$ cat src/rtl/exp2_pkg.sv
// Shared types and constants for the sequential power-of-two generator.
package exp2_pkg;

  typedef enum logic [1:0] {
    IDLE,
    SHIFT,
    DONE
  } exp2_state_t;

  localparam int EXP2_WIDTH_DEF = 8;

  // Exponent width needed to address every bit of a w-bit word.
  function automatic int exp2_log_w(input int w);
    int r;
    r = 0;
    for (int i = 0; i < 31; i++) begin
      if ((1 << i) < w) r = i + 1;
    end
    return r;
  endfunction

endpackage

$ cat src/rtl/exp2_seq.sv
// Sequential 2**n generator: walks a single set bit left once per clock and
// returns the one-hot word over a valid/ready handshake.
module exp2_seq
  import exp2_pkg::*;
#(
  parameter int WIDTH = EXP2_WIDTH_DEF,
  parameter int LOG_W = exp2_log_w(WIDTH)
) (
  input  logic             clk,
  input  logic             rst,
  input  logic             in_valid,
  output logic             in_ready,
  input  logic [LOG_W-1:0] in_log,
  output logic             out_valid,
  input  logic             out_ready,
  output logic [WIDTH-1:0] out_number,
  output logic             out_err,
  output logic             busy
);

  localparam logic [LOG_W:0] WIDTH_L = (LOG_W + 1)'(WIDTH);

  exp2_state_t      state, state_nxt;
  logic [WIDTH-1:0] shreg;
  logic [LOG_W-1:0] cnt;
  logic             err;
  logic             accept;
  logic             out_of_range;

  assign accept       = in_valid & in_ready;
  assign out_of_range = ({1'b0, in_log} >= WIDTH_L);

  always_ff @(posedge clk or posedge rst) begin
    if (rst) state <= IDLE;
    else     state <= state_nxt;
  end

  always_comb begin
    state_nxt = state;
    unique case (state)
      IDLE: begin
        if (accept) begin
          if (out_of_range || (in_log == '0)) state_nxt = DONE;
          else                                state_nxt = SHIFT;
        end
      end
      SHIFT: begin
        // SHIFT is only entered with cnt >= 1, so cnt never wraps.
        if (cnt == LOG_W'(1)) state_nxt = DONE;
      end
      DONE: begin
        if (out_ready) state_nxt = IDLE;
      end
      default: state_nxt = IDLE;
    endcase
  end

  always_ff @(posedge clk or posedge rst) begin
    if (rst) begin
      shreg <= '0;
      cnt   <= '0;
      err   <= 1'b0;
    end else begin
      unique case (state)
        IDLE: begin
          if (accept) begin
            cnt <= in_log;
            if (out_of_range) begin
              shreg <= '0;
              err   <= 1'b1;
            end else begin
              shreg <= WIDTH'(1);
              err   <= 1'b0;
            end
          end
        end
        SHIFT: begin
          shreg <= shreg << 1;
          cnt   <= cnt - LOG_W'(1);
        end
        DONE: begin
          if (out_ready) err <= 1'b0;
        end
        default: ;
      endcase
    end
  end

  assign in_ready   = (state == IDLE);
  assign out_valid  = (state == DONE);
  assign busy       = (state != IDLE);
  assign out_number = shreg;
  assign out_err    = err;

endmodule

$ cat config.mk
export PLATFORM = ihp-sg13g2
export DESIGN_NAME = exp2_seq
export DESIGN_NICKNAME = d
export VERILOG_FILES = /design/src/rtl/exp2_pkg.sv /design/src/rtl/exp2_seq.sv
export SDC_FILE = /design/constraint.sdc
export NUM_CORES = 1
export LEC_CHECK = 0
export BUFFER_PORTS_ARGS = -buffer_cell sg13g2_buf_4
export CAP_MARGIN = 20
export CORE_AREA = 18 18 81 84
export DETAILED_ROUTE_END_ITERATION = 10
export DIE_AREA = 0 0 99 102
export HOLD_SLACK_MARGIN = 0.1
export PLACE_DENSITY_LB_ADDON = 0.08
export SLEW_MARGIN = 10
export SYNTH_ARGS = -nofsm -noshare
export SYNTH_HDL_FRONTEND = slang
export SYNTH_SLANG_ARGS = --single-unit
$ cat constraint.sdc
create_clock -name clk -period 2.1 [get_ports clk]
set_input_delay 0.105 -clock clk [delete_from_list [all_inputs] [get_ports clk]]
set_output_delay 0.105 -clock clk [all_outputs]
set_load 0.02 [all_outputs]
# ---- Yosys cells after proc, flatten, opt, wreduce, memory -nomap -nowiden
# Cells that the tools add are included.
dict set report word_totals {
  reg_bits 14
  output_inout_bits 12
}
dict set report classes {
  addsub 1
  eq_ne 6
  mux 12
  bitwise 1
  reduce_logical 8
}
# op count
set ops {}
lappend ops {{8-bit case mux with 2 select lines} 1}
lappend ops {{2-bit 2-to-1 mux} 4}
lappend ops {{8-bit 2-to-1 mux} 1}
lappend ops {{2-bit case mux with 3 select lines} 1}
lappend ops {{3-bit case mux with 2 select lines} 1}
lappend ops {{3-bit AND reduction} 2}
lappend ops {{2-bit nonzero test} 3}
lappend ops {{2-bit by 1-bit inequality test with 1-bit output, second input constant} 2}
lappend ops {{3-bit by 1-bit equality test with 1-bit output, second input constant} 1}
lappend ops {{3-bit zero test} 1}
lappend ops {{3-bit 2-to-1 mux} 1}
lappend ops {{3-bit by 1-bit subtractor with 3-bit output, second input constant} 1}
lappend ops {{2-bit by 1-bit equality test with 1-bit output, second input constant} 1}
lappend ops {{2-bit equality test, second input constant} 1}
lappend ops {{2-bit zero test} 1}
lappend ops {{1-bit 2-to-1 mux} 2}
lappend ops {{2-bit inequality test, second input constant} 1}
lappend ops {{1-bit case mux with 2 select lines} 1}
lappend ops {{2-bit AND reduction} 1}
lappend ops {{1-bit AND} 1}

# ---- Depth between registers and ports, before layout
# Gate-level depths: netlist of run 1.
dict set report logic_depth {
  depth_word 4
  depth_mapped 5
  ltp_nobuf 4
}

# ---- Worst setup path after synthesis of run 1
# Ideal clock, no wire load.
dict set report synth_timing {
  path_type {register to register}
  from {reg state[1]}
  to {reg state[1]}
  t_arrival_ns 0.613
  required_ns 1.962
  slack_ns 1.350
  path_stages_with_launch 5
  path_buffers 1
  period_less_slack_ns 0.750
  path_cell_list {dfrbpq_1 > buf_8 > nor2b_2 > nand2b_2 > a221oi_1}
}
dict set report synth_via {
  elab_cells_between_ends 9
  classes_between {5 x eq/ne; 1 x mux; 1 x bitwise; 2 x reduce/logical}
}
# item line
set synth_lines {}
lappend synth_lines {{start: declaration} exp2_seq.sv:23} ;# exp2_state_t state, state_nxt;
lappend synth_lines {{start signal: assignment} exp2_seq.sv:35} ;# else state <= state_nxt;
lappend synth_lines {{2-bit equality test *} -}
lappend synth_lines {{named net out_valid} exp2_seq.sv:14} ;# output logic out_valid,
lappend synth_lines {{2-bit by 1-bit inequality test with 1-bit output (no source line)} -}
lappend synth_lines {{3-bit AND reduction (no source line)} -}
# Mark *: on every way through the listed nets, which the timed path passes. The rest lies on a longest branch.
# A chain may end at the register's enable or synchronous reset.

# ---- Worst setup path after layout of run 1
dict set report layout_timing {
  from {reg state[1]}
  to {out in_ready}
}
dict set report layout_via {
  elab_chain_len 1
}
# item line
set layout_rtl {}
lappend layout_rtl {{2-bit zero test} exp2_seq.sv:89} ;# assign in_ready = (state == IDLE);
lappend layout_rtl {{end: declaration} exp2_seq.sv:12} ;# output logic in_ready,
# Every way passes these cells.

==> results of run 1 <==
## synth_stat cells
| library cell | instances | area [sq um] |
|---|---|---|
| and2_1 | 2 | 18.14 |
| dfrbpq_1 | 13 | 636.9 |
| nor2b_2 | 2 | 25.40 |
| nor2_2 | 1 | 10.89 |
| nand3_1 | 1 | 9.072 |
| or2_1 | 2 | 18.14 |
| nor2_1 | 2 | 14.52 |
| mux2_1 | 1 | 18.14 |
| nand3b_1 | 1 | 12.70 |
| buf_2 | 1 | 9.072 |
| nand2_1 | 7 | 50.80 |
| o21ai_1 | 11 | 99.79 |
| nand2b_1 | 4 | 36.29 |
| or3_1 | 1 | 12.70 |
| or2_2 | 1 | 10.89 |
| nand2b_2 | 2 | 29.03 |
| nor2b_1 | 2 | 18.14 |
| nor3_1 | 2 | 18.14 |
| a21oi_1 | 3 | 27.22 |
| a22oi_1 | 3 | 32.55 |
| inv_1 | 12 | 65.32 |
| tielo | 1 | 7.258 |
| buf_8 | 2 | 47.17 |
| a221oi_1 | 2 | 29.03 |
| buf_1 | 1 | 7.258 |
| inv_4 | 1 | 10.89 |
## cell usage in the layout (no fill, tap or decap), drive strengths merged
master,count
nor2b,4
o21ai,11
nand3b,1
inv,14
nand2,7
nor3,2
a21oi,3
nor2,3
or2,3
and2,2
nand3,1
or3,1
mux2,1
nand2b,6
a22oi,3
dfrbpq,13
a221oi,2
tielo,1
buf,24
## sequential cells by signal (all words and copies together), names as in the netlist
register    flops
cnt             3
state           2
out_number      8
## through the flow
stage / util / total power (uW) / cell area [sq um] / cells / hold WS [ns]
after floorplan: - / 802.1 / 1276 / 81 / 0.2261
after global placement: 0.3710 / 926.7 / 1488 / 98 / 0.2866
after detailed placement: 0.3710 / 925.3 / 1488 / 98 / 0.2907
after CTS: 0.3792 / 1006 / 1520 / 102 / 0.1334
after global routing: 0.3792 / 1062 / 1520 / 102 / 0.1269
final: 0.3792 / 991.7 / 1520 / 102 / 0.1343
## metal layers
layer | up-vias | part of all wire | track usage
Metal1 | 318 | - | -
Metal2 | 230 | 0.54 | 0.07945
Metal3 | 2 | 0.46 | 0.05686
Metal4 | 0 | 0.00093 | 0
Metal5 | - | 0 | 0
## worst min-delay path: stages
cell	delay (ns)
buf_4	0.06
nand3b_1	0.04
nand3_1	0.07
## logic make-up (layout without fill, tap and decap cells)
family,after synthesis,in the layout,share of synthesized area
and+or+nand+nor,30,30,0.2233
muxes,1,1,0.01423
AOI/OAI and AO/OA,19,19,0.1479
DFF,13,13,0.4993
other,1,1,0.005690
buffers and inverters,17,38,0.1095
## power by group
group / total (uW) / switching, uW / internal (uW)
combinational: 388 / 198 / 190
sequential: 522 / 55.8 / 466
clock: 81.6 / 51.3 / 30.2
## how the worst min path moves through the flow
stage / slack (ns) / start / depth (start not counted) / end
global placement: 0.29 / out_number[3] / 2 / out_number[4]
floorplan: 0.23 / in_valid / 2 / state[0]
global route: 0.13 / in_log[1] / 3 / cnt[1]
CTS: 0.13 / out_ready / 3 / state[0]
detailed placement: 0.29 / out_number[4] / 2 / out_number[5]
finish: 0.13 / in_log[1] / 3 / cnt[1]
## cell type report
cell class	count	area share
Clock inverter	1	0.003580
Clock buffer	3	0.01790
Tie cell	1	0.004773
Inverter	13	0.05012
Timing Repair Buffer	21	0.1814
Sequential cell	13	0.4189
Multi-Input combinational cell	50	0.3234
==> out/results.tsv, run 1 <==
stage	metric	value	unit
run_status	status	complete, no violations	
critical_path	Reg2Reg Setup Slack	1.21	ns
timing	pins over their fanout limit	0	
critical_path	critical path, cell by cell	buf_1 -> or2_2 -> inv_4 -> buf_4	
critical_path	Crit Path Class	flip-flop to output pin	
place	IO buf count	17	
power_and_ir_drop	Peak VDD IR	2113	uV
power_and_ir_drop	leakage	0.1609	uW
floorplan	Well-Tap Cells	0	
clock_network	Max clock buf depth	2	
timing	post-route setup slack	1.105	ns
worst_hold_path	min-delay worst type	primary input to flip-flop	
clock_network	Post-CTS Setup Inserts	0	
detailed_routing	via count	550	
yosys	yosys warns	1	
timing	Relative slew margins	0.9136	
detailed_routing	Antenna Nets Post-Route	0	
detailed_routing	detailed-route wire length	2.157	mm
critical_path	r2r worst-path depth	4	
power_and_ir_drop	pwr dens	652.2	nW/um^2
critical_path	WP buf/inv	3	
critical_path	worst-path maximum fanout	8	
timing	Fin. Hold Viols	0	
place	dpl ws	1.237	ns
critical_path	Critical Path Max Stage Delay	0.24	ns
yosys	Net Count, Synth	88	
global_route	global-route usage over all layers	0.03358	
final_layout	register area	636.9	sq um
timing	Tcrit/Tclk final	0.4739	
clock_network	root buf cell	buf_2	
final_layout	Final #Nets	110	
detailed_routing	DR WL/cell	21.15	um
timing	skew final	0.003338	ns
clock_network	PostCTS Resize Cnt	0	
critical_path	reg-to-reg endpoint	cnt[2]	
detailed_routing	drt pass-1 iters	4	
clock_network	Sink Count	13	
final_layout	Fillers	273	
floorplan	Die Footprint	10100	sq um
global_route	total grt overflow	0	
final_layout	Layout area overhead	19.20	%
clock_network	Clock Latency Late Sink	0.17	ns
detailed_routing	length of routed wiring on Metal2	1.163	mm
critical_path	crit start category	flip-flop	
place	post-DP HPWL	1.705	mm
timing	fin crit period	0.9951	ns
floorplan	DIE WIDTH	99	um
detailed_routing	DRC	0	
yosys	Yosys reg bits	13	
global_route	number of global-route vias before repair	641	
yosys	sequential fraction of the synthesis area	0.4993	
detailed_routing	Metal3 Wirelength	991	um
critical_path	crit path DAT	0.89	ns
detailed_routing	Metal4 wire length	2	um
yosys	Synth Cell Area	1276	sq um
timing	post-route setup TNS	0	ns
critical_path	Critical Path Source	state[1]	
critical_path	Worst path top cell family by delay	buffers and inverters	
critical_path	Crit path depth	4	
clock_network	TritonCTS clock tree	built	
global_route	first-pass GRT wire length	3.664	mm
yosys	Syn Area/Cell	15.75	sq um
timing	slew of the pin with the lowest slew margin	0.2166	ns
clock_network	Clk pin slew, worst setup/hold paths	0.08	ns
critical_path	crit path capture	in_ready	
place	placer congestion estimate	0.4629	
critical_path	Crit-path slowest cell	dfrbpq_1	
clock_network	CTS Hold Bufs	0	
critical_path	crit end category	output pin	
global_route	largest net degree at the start of global routing	9	
final_layout	# diodes	0	
timing	RSZ-0062 raised after global routing	no	
global_route	initial antenna violation count	0	
timing	Slew Limit Fails	0	
floorplan	initial core utilization	0.3181	
floorplan	Cell Rows	17	
detailed_routing	initial drt markers	44	
floorplan	core area	4010	sq um
critical_path	Worst EP required	2.00	ns
timing	Fmax achieved	1005	MHz
floorplan	Die Span Y	102	um
final_layout	fraction of layout cells with a size suffix above 1	0.2647	
timing	# setup viols final	0	
floorplan	I/O pins	19	
detailed_routing	Via density	5.392	
final_layout	Multi-input gate area	491.7	sq um
yosys	Distinct cells, synth	26	
run	maxcap violations	0	
yosys	Post-Synthesis Cells	81	
clock_network	total CTS buffers	3	
critical_path	worst reg2reg path startpoint	state[1]	
clock_network	CTS H-tree lvls	1	
Power figures use the tool's default switching activity.
==> run 2: changes to the inputs <==
--- a/config.mk
+++ b/config.mk
@@ -5,6 +5,7 @@
 export SDC_FILE = /design/constraint.sdc
 export NUM_CORES = 1
 export LEC_CHECK = 0
+export ABC_AREA = 1
 export BUFFER_PORTS_ARGS = -buffer_cell sg13g2_buf_4
 export CAP_MARGIN = 20
 export CORE_AREA = 18 18 81 84
==> constraint.sdc (replaced) <==
create_clock -name clk -period 1.03 [get_ports clk]
set_input_delay 0.0515 -clock clk [delete_from_list [all_inputs] [get_ports clk]]
set_output_delay 0.0515 -clock clk [all_outputs]
set_load 0.02 [all_outputs]
==> run 2 against run 1 <==
Worst setup slack got worse by 0.98 ns. Wire length fell by 7.8%. First-iteration DRC count decreased by 36%. Cell area decreased by 2.4%. Sequential power is 95% higher. Cell count is 0.98% higher. Sequential share of layout area grew 1.0 points. Largest cell class unchanged. Via count is 8.9% lower. Die area is the same. Register-to-register slack got worse by 1.0 ns. Utilization shrank 0.91 points. Global-route usage shrank 0.38 points.
==> out/results.tsv, run 2 <==
stage	metric	value	unit	change
run_status	status	complete, no violations		
final_layout	fraction of layout cells with a size suffix above 1	0.2233		-0.04140
worst_hold_path	WHS Endpoint	state[0]		
worst_hold_path	min-delay worst type	primary input to flip-flop		
floorplan	initial core utilization	0.2801		-0.03801
detailed_routing	DR WL/cell	19.31	um	-8.7%
timing	Fmax achieved	1103	MHz	
final_layout	# diodes	0		unchanged
yosys	Net Count, Synth	83		-5.7%
floorplan	Die Footprint	10100	sq um	unchanged
worst_hold_path	Hold Crit Start	in_log[2]		
clock_network	Max clock buf depth	2		unchanged
yosys	top cells by count, synth	nand2_1 (16), inv_1 (14), dfrbpq_1 (13)		
yosys	Distinct cells, synth	15		-42%
clock_network	PostCTS Resize Cnt	0		unchanged
timing	Slew Limit Fails	0		unchanged
floorplan	Die Span Y	102	um	unchanged
critical_path	crit end category	flip-flop		
timing	skew final	0.005248	ns	+0.001911 ns
global_route	total grt overflow	0		unchanged
global_route	number of global-route vias before repair	565		-12%
yosys	Post-Synthesis Cells	76		-6.2%
detailed_routing	Via density	4.864		-9.8%
global_route	largest net degree at the start of global routing	9		unchanged
critical_path	Worst EP required	1.06	ns	-0.94 ns
timing	slew of the pin with the lowest slew margin	0.2378	ns	+0.02127 ns
detailed_routing	Metal3 Wirelength	886	um	-11%
place	post-DP HPWL	1.620	mm	-5.0%
floorplan	Well-Tap Cells	0		unchanged
critical_path	reg-to-reg endpoint	out_number[3]		
clock_network	total CTS buffers	3		unchanged
yosys	sequential fraction of the synthesis area	0.5671		+0.06775
global_route	first-pass GRT wire length	3.297	mm	-10%
floorplan	DIE WIDTH	99	um	unchanged
critical_path	worst reg2reg path startpoint	state[1]		
detailed_routing	length of routed wiring on Metal2	1.083	mm	-6.9%
yosys	main flop type after synthesis	dfrbpq_1		
timing	Hold Worst Slack	0.1583	ns	+0.02401 ns
clock_network	TritonCTS clock tree	built		
timing	Fin. Hold Viols	0		unchanged
timing	fin crit period	0.9063	ns	
timing	Tcrit/Tclk final	0.8799		
detailed_routing	detailed-route wire length	1.989	mm	-7.8%
detailed_routing	drt pass-1 iters	4		unchanged
timing	pins over their fanout limit	0		unchanged
detailed_routing	DRC	0		unchanged
yosys	area leader, netlist	dfrbpq_1		
yosys	Syn Area/Cell	14.78	sq um	-6.2%
detailed_routing	Antenna Nets Post-Route	0		unchanged
floorplan	core area	4010	sq um	unchanged
final_layout	leading cell type in the layout, fill and taps excluded	buf_4		
clock_network	Sink Count	13		unchanged
final_layout	max FFs per register	8		unchanged
yosys	Synth area leaders	dfrbpq_1 (57%), nand2_1 (10%), o21ai_1 (8.1%)		
critical_path	crit path DAT	0.94	ns	+0.05 ns
yosys	top-area cell type share of the netlist area	0.5671		+0.06775
critical_path	crit start category	primary input		
timing	RSZ-0062 raised after global routing	no		
worst_hold_path	Hold Path Depth	5		+2
yosys	Yosys reg bits	13		unchanged
global_route	global-route usage over all layers	0.02983		-0.003755
yosys	most frequent cell after synthesis	nand2_1		
yosys	yosys warns	1		unchanged
critical_path	worst-path maximum fanout	8		unchanged
floorplan	Cell Rows	17		unchanged
timing	# setup viols final	0		unchanged
timing	post-route setup slack	0.1237	ns	-0.9812 ns
final_layout	Final #Nets	111		+0.91%
power_and_ir_drop	pwr dens	1242	nW/um^2	+90%
critical_path	Crit Path Class	primary input to flip-flop		
run	maxcap violations	0		unchanged
clock_network	Clk pin slew, worst setup/hold paths	0.08	ns	about the same
clock_network	root buf cell	buf_2		
final_layout	most frequent cells in the layout	buf_4 (17), nand2_1 (16), inv_1 (15), dfrbpq_1 (13), o21ai_1 (10)		
detailed_routing	initial drt markers	28		-36%
clock_network	Clock Latency Late Sink	0.17	ns	about the same
critical_path	Reg2Reg Setup Slack	0.18	ns	-1.03 ns
floorplan	I/O pins	19		unchanged
place	dpl ws	0.2187	ns	-1.019 ns
yosys	Synth Cell Area	1123	sq um	-12%
power_and_ir_drop	leakage	0.1648	uW	+2.4%
power_and_ir_drop	Peak VDD IR	7344	uV	+250%
timing	Relative slew margins	0.9052		-0.008482
power_and_ir_drop	Tot Pwr	1844	uW	+86%
clock_network	CTS H-tree lvls	1		unchanged
timing	post-route setup TNS	0	ns	unchanged
detailed_routing	via count	501		-8.9%
place	placer congestion estimate	0.4549		-1.7%
critical_path	r2r worst-path depth	5		+1
global_route	initial antenna violation count	0		unchanged
place	IO buf count	17		unchanged
final_layout	Layout area overhead	32.15	%	
detailed_routing	Metal4 wire length	20	um	+900%
run 2: cell count changes after synthesis, sizes merged, moves of 3 or more:
cell / previous run / this run
buf: 4 / 1
nand2b: 6 / 1
nand2: 7 / 17
nor2: 3 / 6
or2: 3 / 0
nor2b: 4 / 1
nand3: 1 / 4
run 2: power by group:
group	switching [uW]	internal (uW)	total, uW
clock network	98.0	61.5	160
logic	368	294	662
registers	88.9	933	1020
total	555	1290	1840
run 2: critical path, stage by stage:
cell	delay, ns
dlygate4sd3_1	0.36
buf_4	0.09
o21ai_1	0.08
buf_1	0.19
inv_2	0.07
o21ai_1	0.10
run 2: final cells by class:
cell class / count / area (sq um)
clock buffer: 3 / 27.22
clock inverter: 1 / 5.443
multi-input combinational: 46 / 388.3
sequential: 13 / 636.9
timing repair buffer: 24 / 335.7
fill: 266 / 2526
inverter: 15 / 83.46
tie: 1 / 7.258
run 2: worst max-delay path by stage:
stage	cells past startpoint	end	slack, ns	start
floorplan	3	state[0]	0.24	state[0]
global placement	3	state[0]	0.22	state[0]
detailed placement	4	out_number[5]	0.22	state[0]
CTS	6	out_number[5]	0.13	in_valid
global route	6	out_number[3]	0.06	in_valid
finish	6	out_number[3]	0.12	in_valid
run 2: layer usage:
layer / vias to the layer above / part of all wire / global-route usage
Metal4: 0 / 0.010 / 0
Metal1: 300 / - / -
Metal5: - / 0 / 0
Metal3: 4 / 0.45 / 0.04980
Metal2: 197 / 0.54 / 0.07146
run 2: logic make-up (layout without fill, tap and decap cells):
group,count (synthesis),after routing,share of synthesized area
flops,13,13,0.5671
xor+xnor,1,1,0.01292
other cells,1,1,0.006462
buf+inv,16,43,0.08078
compound gates,16,16,0.1324
simple gates,29,29,0.2003
run 2: timing repair:
action,4_1_cts,5_1_grt
hold buffers,4,0
setup buffers,0,0
hold endpoints to repair,5,0
run 2: per-stage QoR:
step / cell area, sq um / util / std cells
finish: 1484 / 0.3701 / 103
global route: 1484 / 0.3701 / 103
CTS: 1484 / 0.3701 / 103
detailed placement: 1386 / 0.3457 / 95
global placement: 1386 / 0.3457 / 95
floorplan: 1123 / - / 76
